[src/rtl/occ_line_responder.sv]
// Occurrence-line responder: queues {addr_k, addr_l, read_num} lookups, fetches the
// BWT occurrence line(s) over an in-order read port and returns them as a tagged pair.
module occ_line_responder #(
    parameter int REQ_DEPTH = 8,
    parameter int ADDR_W    = 42,
    parameter int LINE_W    = 512
) (
    input  logic              clk,
    input  logic              rst,
    input  logic              req_valid,
    input  logic [ADDR_W-1:0] req_addr_k,
    input  logic [ADDR_W-1:0] req_addr_l,
    input  logic [8:0]        req_read_num,
    output logic              stall,
    output logic              mem_rd_valid,
    output logic [ADDR_W-1:0] mem_rd_addr,
    input  logic              mem_rd_ready,
    input  logic              mem_rsp_valid,
    input  logic [LINE_W-1:0] mem_rsp_data,
    output logic              rsp_valid,
    output logic [LINE_W-1:0] rsp_line_k,
    output logic [LINE_W-1:0] rsp_line_l,
    output logic [8:0]        rsp_read_num,
    input  logic              rsp_ready
);

    localparam int PTR_W = $clog2(REQ_DEPTH);
    localparam logic [PTR_W:0]   FULL_CNT = (PTR_W+1)'(REQ_DEPTH);
    localparam logic [PTR_W:0]   CNT_ZERO = {(PTR_W+1){1'b0}};
    localparam logic [PTR_W:0]   CNT_ONE  = {{PTR_W{1'b0}}, 1'b1};
    localparam logic [PTR_W-1:0] PTR_ONE  = {{(PTR_W-1){1'b0}}, 1'b1};

    typedef enum logic [2:0] {
        S_IDLE = 3'd0,
        S_RD_K = 3'd1,
        S_WT_K = 3'd2,
        S_RD_L = 3'd3,
        S_WT_L = 3'd4,
        S_OUT  = 3'd5
    } state_t;

    logic [ADDR_W-1:0] r_fifo_k   [REQ_DEPTH];
    logic [ADDR_W-1:0] r_fifo_l   [REQ_DEPTH];
    logic [8:0]        r_fifo_num [REQ_DEPTH];
    logic [PTR_W-1:0]  r_wr_ptr;
    logic [PTR_W-1:0]  r_rd_ptr;
    logic [PTR_W:0]    r_count;

    state_t            r_state;
    state_t            w_next;

    logic              r_mem_rd_valid;
    logic [ADDR_W-1:0] r_mem_rd_addr;
    logic              r_rsp_valid;
    logic [LINE_W-1:0] r_rsp_line_k;
    logic [LINE_W-1:0] r_rsp_line_l;
    logic [8:0]        r_rsp_read_num;

    logic              w_push;
    logic              w_pop;
    logic              w_same_line;
    logic [ADDR_W-1:0] w_head_k;
    logic [ADDR_W-1:0] w_head_l;
    logic [8:0]        w_head_num;

    // The head entry remains in the FIFO while in service, so it still counts toward stall.
    assign stall       = (r_count == FULL_CNT);
    assign w_push      = req_valid && !stall;
    assign w_pop       = (r_state == S_OUT) && rsp_ready;
    assign w_head_k    = r_fifo_k[r_rd_ptr];
    assign w_head_l    = r_fifo_l[r_rd_ptr];
    assign w_head_num  = r_fifo_num[r_rd_ptr];
    assign w_same_line = (w_head_k == w_head_l);

    // Request storage write port.
    always_ff @(posedge clk) begin
        if (w_push) begin
            r_fifo_k[r_wr_ptr]   <= req_addr_k;
            r_fifo_l[r_wr_ptr]   <= req_addr_l;
            r_fifo_num[r_wr_ptr] <= req_read_num;
        end
    end

    // FIFO pointers and occupancy.
    always_ff @(posedge clk) begin
        if (rst) begin
            r_wr_ptr <= {PTR_W{1'b0}};
            r_rd_ptr <= {PTR_W{1'b0}};
            r_count  <= CNT_ZERO;
        end else begin
            if (w_push) begin
                r_wr_ptr <= r_wr_ptr + PTR_ONE;
            end
            if (w_pop) begin
                r_rd_ptr <= r_rd_ptr + PTR_ONE;
            end
            case ({w_push, w_pop})
                2'b10:   r_count <= r_count + CNT_ONE;
                2'b01:   r_count <= r_count - CNT_ONE;
                default: r_count <= r_count;
            endcase
        end
    end

    // Sequencer state register.
    always_ff @(posedge clk) begin
        if (rst) begin
            r_state <= S_IDLE;
        end else begin
            r_state <= w_next;
        end
    end

    // Sequencer next-state decode.
    always_comb begin
        w_next = r_state;
        case (r_state)
            S_IDLE: begin
                if (r_count != CNT_ZERO) w_next = S_RD_K;
                else                     w_next = S_IDLE;
            end
            S_RD_K: begin
                if (mem_rd_ready) w_next = S_WT_K;
                else              w_next = S_RD_K;
            end
            S_WT_K: begin
                if (mem_rsp_valid) begin
                    if (w_same_line) w_next = S_OUT;
                    else             w_next = S_RD_L;
                end else begin
                    w_next = S_WT_K;
                end
            end
            S_RD_L: begin
                if (mem_rd_ready) w_next = S_WT_L;
                else              w_next = S_RD_L;
            end
            S_WT_L: begin
                if (mem_rsp_valid) w_next = S_OUT;
                else               w_next = S_WT_L;
            end
            S_OUT: begin
                if (rsp_ready) w_next = S_IDLE;
                else           w_next = S_OUT;
            end
            default: w_next = S_IDLE;
        endcase
    end

    // Registered outputs, decoded from the state being entered so they align with it.
    always_ff @(posedge clk) begin
        if (rst) begin
            r_mem_rd_valid <= 1'b0;
            r_mem_rd_addr  <= {ADDR_W{1'b0}};
            r_rsp_valid    <= 1'b0;
            r_rsp_line_k   <= {LINE_W{1'b0}};
            r_rsp_line_l   <= {LINE_W{1'b0}};
            r_rsp_read_num <= 9'd0;
        end else begin
            r_mem_rd_valid <= (w_next == S_RD_K) || (w_next == S_RD_L);
            if (w_next == S_RD_K) begin
                r_mem_rd_addr <= w_head_k;
            end else if (w_next == S_RD_L) begin
                r_mem_rd_addr <= w_head_l;
            end else begin
                r_mem_rd_addr <= {ADDR_W{1'b0}};
            end
            r_rsp_valid <= (w_next == S_OUT);
            if ((w_next == S_OUT) && (r_state != S_OUT)) begin
                r_rsp_read_num <= w_head_num;
            end
            // Responses outside the wait states are strays and must not touch the lines.
            if ((r_state == S_WT_K) && mem_rsp_valid) begin
                r_rsp_line_k <= mem_rsp_data;
                if (w_same_line) begin
                    r_rsp_line_l <= mem_rsp_data;
                end
            end else if ((r_state == S_WT_L) && mem_rsp_valid) begin
                r_rsp_line_l <= mem_rsp_data;
            end
        end
    end

    assign mem_rd_valid = r_mem_rd_valid;
    assign mem_rd_addr  = r_mem_rd_addr;
    assign rsp_valid    = r_rsp_valid;
    assign rsp_line_k   = r_rsp_line_k;
    assign rsp_line_l   = r_rsp_line_l;
    assign rsp_read_num = r_rsp_read_num;

endmodule

[config.mk]
export PLATFORM = asap7
export DESIGN_NAME = occ_line_responder
export DESIGN_NICKNAME = d
export VERILOG_FILES = /design/src/rtl/occ_line_responder.sv
export SDC_FILE = /design/constraint.sdc
export NUM_CORES = 2
export LEC_CHECK = 0
export BUFFER_PORTS_ARGS = -buffer_cell BUFx2_ASAP7_75t_R
export CAP_MARGIN = 5
export CORE_AREA = 1 1 56.2 56.4
export CORNER = TC
export CTS_CLUSTER_DIAMETER = 25
export DETAILED_ROUTE_END_ITERATION = 8
export DIE_AREA = 0 0 57.2 57.4
export PLACE_DENSITY = 0.69
export SETUP_SLACK_MARGIN = 15.0
export SYNTH_ARGS = -nofsm -noshare
export SYNTH_HDL_FRONTEND = slang
export SYNTH_SLANG_ARGS = --single-unit
[constraint.sdc]
# times in ps, capacitances in fF
create_clock -name clk -period 910 [get_ports clk]
set_input_delay 91 -clock clk [delete_from_list [all_inputs] [get_ports clk]]
set_output_delay 91 -clock clk [all_outputs]
set_load 5 [all_outputs]
# Yosys cells after proc, flatten, opt, wreduce, memory -nomap -nowiden
# Memory sizes are Yosys's and may differ from the RTL's. A register that Yosys moved wholly into a read port is not among the register bits.
# Index checks and enable logic that the tools add are counted.
# totals
mem_count	3
output_inout_bits	1078
in_bits	611
ramBits	744
elab_cells	62
regBits	1081
# op_classes
n_addsub	4
mux	20
reduce_logical	12
eq_ne	14
# memory_table
name	depth	word_bits	read_ports	rd_ports_with_merged_regs	wr	line_no	rtl
r_fifo_k	8	42	1	1	1	42	logic [ADDR_W-1:0] r_fifo_k [REQ_DEPTH];
r_fifo_l	8	42	1	1	1	43	logic [ADDR_W-1:0] r_fifo_l [REQ_DEPTH];
r_fifo_num	8	9	1	1	1	44	logic [8:0] r_fifo_num [REQ_DEPTH];
# ops
cell	n
$mux 512	3
$mux 42	2
$eq 42x42->1	1
$mux 3	8
$pmux 3 s6	1
$eq 3x2->1 const B	3
$eq 3x3->1 const B	3
$pmux 4 s2	1
$add 3x1->3 const B	2
$eq 3x1->1 const B	2
$logic_and 1x1->1	5
$add 4x1->4 const B	1
$eq 4x4->1 const B	1
$mux 1	4
$reduce_bool 2->1	2
$reduce_bool 4->1	1
$sub 4x1->4 const B	1
$logic_not 3->1	1
$ne 3x3->1 const B	1
$eq 2x1->1 const B	1
$eq 2x2->1 const B	1
$mux 2	1
$ne 2x2->1 const B	1
$reduce_and 2->1	1
other kinds (2)	2

# Logic depth before layout (Yosys ltp)
# logic_depth
word_depth	7
ltp_mapped	15
depth_no_buf	9

# Worst setup path after synthesis
# No wires, ideal clock.
# synth_path
kind	register to register
startpoint	reg (tool-made name)
endpoint	reg r_rsp_line_l[100] (netlist: rsp_line_l[100])
setup_ps	20.4
path_buffers	7
arrival_ps	480.1
stages_incl_launch_ff	15
period_less_slack_ps	500.5
t_required_ps	889.6
setup_slack_ps	409.5
cell_sequence	DFFHQNx1 -> BUFx12f -> BUFx6f -> BUFx4f -> BUFx3 -> OA211x2 -> AOI211x1 -> XOR2x2 -> OR4x1 -> OR5x1 -> BUFx3 -> BUFx2 -> BUFx2 -> OA211x2 -> AOI211x1
# synth_lines
item	line_no	rtl
to (signal assigned)	157	r_rsp_line_l <= {LINE_W{1'b0}};
to (signal assigned)	176	r_rsp_line_l <= mem_rsp_data;
to (signal assigned)	179	r_rsp_line_l <= mem_rsp_data;
to (decl)	56	logic [LINE_W-1:0] r_rsp_line_l;

==> flow_summary.toml <==
[detailed_routing]
postRouteAntennaNets = 0
wl_m2_um = 15700
firstDrtPassIters = 6
wl_per_cell_um = 4.08
via_count = 98363
topRoutingLayerUsed = "M7"
route.detailed.vias_per_inst = 8.32
m4RoutedLength_um = 10500
route.final.wire_length_um = 48300
post-route-drc-count = 0
detail_route.iter0.violations = 2525
wl_m3_um = 19100

[worst_setup_path]
critical_path_required_ps = 1007
cp_top_family = "simple AND/OR/NAND/NOR gates"
r2r_setup_slack_ps = 88
reg2regPathDepth = 10
critPathSlowestCell = "DFFHQNx3"
criticalPathCategory = "register to register"
worstSetupEndpointType = "register"
worstPathMaxFanout = 88
timing.critical_path.from_type = "register"
cp.arrival_ps = 919
cp_num_buf_inv = 2
cp_common_cell = "AOI211x1"
crit_path_max_incr_delay_ps = 113
rr_endpoint = "rsp_line_l[16]"
critical_path.cell_chain = "BUFx6f -> OR2x2 -> OAI21x1 -> AOI211x1 -> XOR2x2 -> OR4x1 -> OR5x1 -> BUFx3 -> OA211x2 -> AOI211x1"

[status]
violations = "slew limit"
status = "finished with violations"

[die]
chipWidth_um = 57.2
die_y_um = 57.4
fp-row-count = 204
die_area_mm2 = 0.00328
io-pin-count = 1689
core_area_mm2 = 0.00304
floorplan.initialDensity_pct = 39.9

[clock_network]
cts-buffers-inserted = 104
cts_tree = "done"
post_cts.resized_instances = 0
path_clk_slew_ps = 22
clock_path_buffers = 4
hold_buffers = 764
post-cts-setup-buffers = 0
cts-root-buf = "BUFx16f"
clock_insertion_delay_at_the_later_pin_of_the_skew_report_ps = 131
clock-sinks = 1837
htreeDepth = 3

[global_routing]
vias_in_the_first_global_route = 83286
grt_first_pass_wirelength_um = 63700
grt_max_degree = 151
grt.overflow.total = 0
grt_usage_pct = 16.7

[placement]
detailedPlace.worstSlack_ps = 147
place.gp.congestion = 0.677
post_detail_place_hpwl_um = 36900
place.port_buffers = 1688
cell_total_after_placement = 10864

[min_path]
worstHoldStart = "mem_rsp_data[87]"
worst_hold_path.endpoint = "rsp_line_l[87]"
hold_path_depth = 3
hold_path_class = "primary input to register"

[power_and_ir_drop]
cell_area_power_density_mw_per_mm2 = 5060
vdd.ir_drop.worst_mv = 2.78
post-layout-total-power_w = 0.00714
power.leakage_nw = 1330

[timing]
setup_viol_count_final = 0
worst_clock_skew_ps = 19.9
rsz0062_at_grt = "no"
worst-slew-pin-transition_ps = 356
maxSlewViolCount = 145
worst_setup_margin_ps = 88.2
min_period_ps = 822
setup_tns_ps = 0
relSlewSlack_pct = -11.3
final-hold-violation-count = 0
post_route_fraction_of_the_period_consumed_by_the_critical_path_pct = 90.3
clock.fmax_mhz = 1220

[synth]
netlist.area_leader.share_pct = 44.3
yosysUniqueCellTypes = 35
synthesis.area_per_instance_um2 = 0.131
synth.yosys.warnings = 1
post_synth_inst_count = 9222
synth_area_leaders = "DFFHQNx1, OA211x2, AOI211x1"
syn_nets = 9833
yosysSeqAreaShare_pct = 44.3
biggest_area_consumer_among_synthesized_cells = "DFFHQNx1"
syn_area_mm2 = 0.00121
post_synthesis_sequential_element_count = 1837

[final_layout]
mostFrequentLayoutCells = "BUFx2, DFFHQNx1, INVx1"
drive_gt1_share_pct = 43.3
design.final.nets = 11736
antenna_cells = 0
area_growth_pct = 16.5
layout_commonest_cell = "BUFx2"
post_layout_nonfiller_instances = 11822

[job]
cap_viol_max_count = 0
worst min-delay path, delay by kind of cell:
| kind | cells | cell delay [ps] |
|---|---|---|
| buffers and inverters | 2 | 38 |
| AOI/OAI and AO/OA | 1 | 16 |
flip-flops by register name, indices dropped and copies added, names as in the netlist, named ones only:
signal,flops
r_fifo_num,72
mem_rd_addr,42
rsp_line_k,512
rsp_line_l,512
r_wr_ptr,3
rsp_valid,1
rsp_read_num,9
r_count,4
mem_rd_valid,1
r_rd_ptr,3
r_state,3
r_fifo_k,336
r_fifo_l,336
cell type report:
class | count | area [um^2]
Fill cell | 14073 | 1630
Sequential cell | 1837 | 536
Multi-Input combinational cell | 4800 | 524
Timing Repair Buffer | 2572 | 195
Inverter | 1810 | 79.4
Clock buffer | 170 | 53.7
Tap cell | 614 | 17.9
Clock inverter | 19 | 3.57
worst max-delay path by stage:
stage | to | slack, ps | cells after the start
finish | rsp_line_l[16] | 88 | 10
global route | rsp_line_l[114] | 83 | 12
CTS | rsp_line_l[16] | 133 | 11
detailed placement | rsp_line_l[331] | 147 | 11
global placement | rsp_line_l[20] | 143 | 11
floorplan | rsp_line_l[100] | 410 | 14
layer usage:
| layer | vias up | track usage (%) |
|---|---|---|
| M6 | 6 | 0.475 |
| M5 | 64 | 5.27 |
| M2 | 52898 | 35.9 |
| M7 | - | 0 |
| M1 | 34070 | - |
| M4 | 1664 | 13.8 |
| M3 | 9661 | 28.3 |
power breakdown:
group	switching, W	internal [W]	total, W
sequential	0.000258	0.00306	0.00331
combinational	0.000816	0.000804	0.00162
clock	0.000895	0.00131	0.00220
total	0.00197	0.00517	0.00714
synthesized netlist by cell type:
master       n
OR2x2      537
INVx1     1808
OA211x2   1266
XNOR2x2     28
AND3x1      27
NAND2x1    327
BUFx2      606
AO21x1     815
NOR2x1     780
OR5x1        5
AO22x1       1
AOI22x1      1
AND2x2     129
BUFx4f      51
AO211x2     52
OAI22x1      9
BUFx12f     55
AND5x1       5
XOR2x2      22
INVx2        2
OR3x1       55
AO221x1      3
BUFx6f      21
AND4x1      10
AOI21x1     26
AO33x2      34
DFFHQNx1  1837
BUFx3       42
AO32x1      35
OAI21x1     23
AOI211x1   562
NOR3x1      10
OR4x1       23
OA22x2       3
OA21x2      12
stage by stage:
step           hold WS, ps  util (%)  area [um^2]
6_report              4.81      46.4         1410
5_1_grt               1.49      46.4         1410
4_1_cts           0.000819      46.4         1410
3_5_place_dp          70.9      42.6         1290
3_3_place_gp          70.9      42.6         1290
2_1_floorplan         69.3         -         1210
logic make-up after synthesis:
group	share of synthesized area, %
simple gates	13.9
buf+inv	12.4
compound gates	28.7
flops	44.3
xor+xnor	0.662
Power figures use the tool's default switching activity.
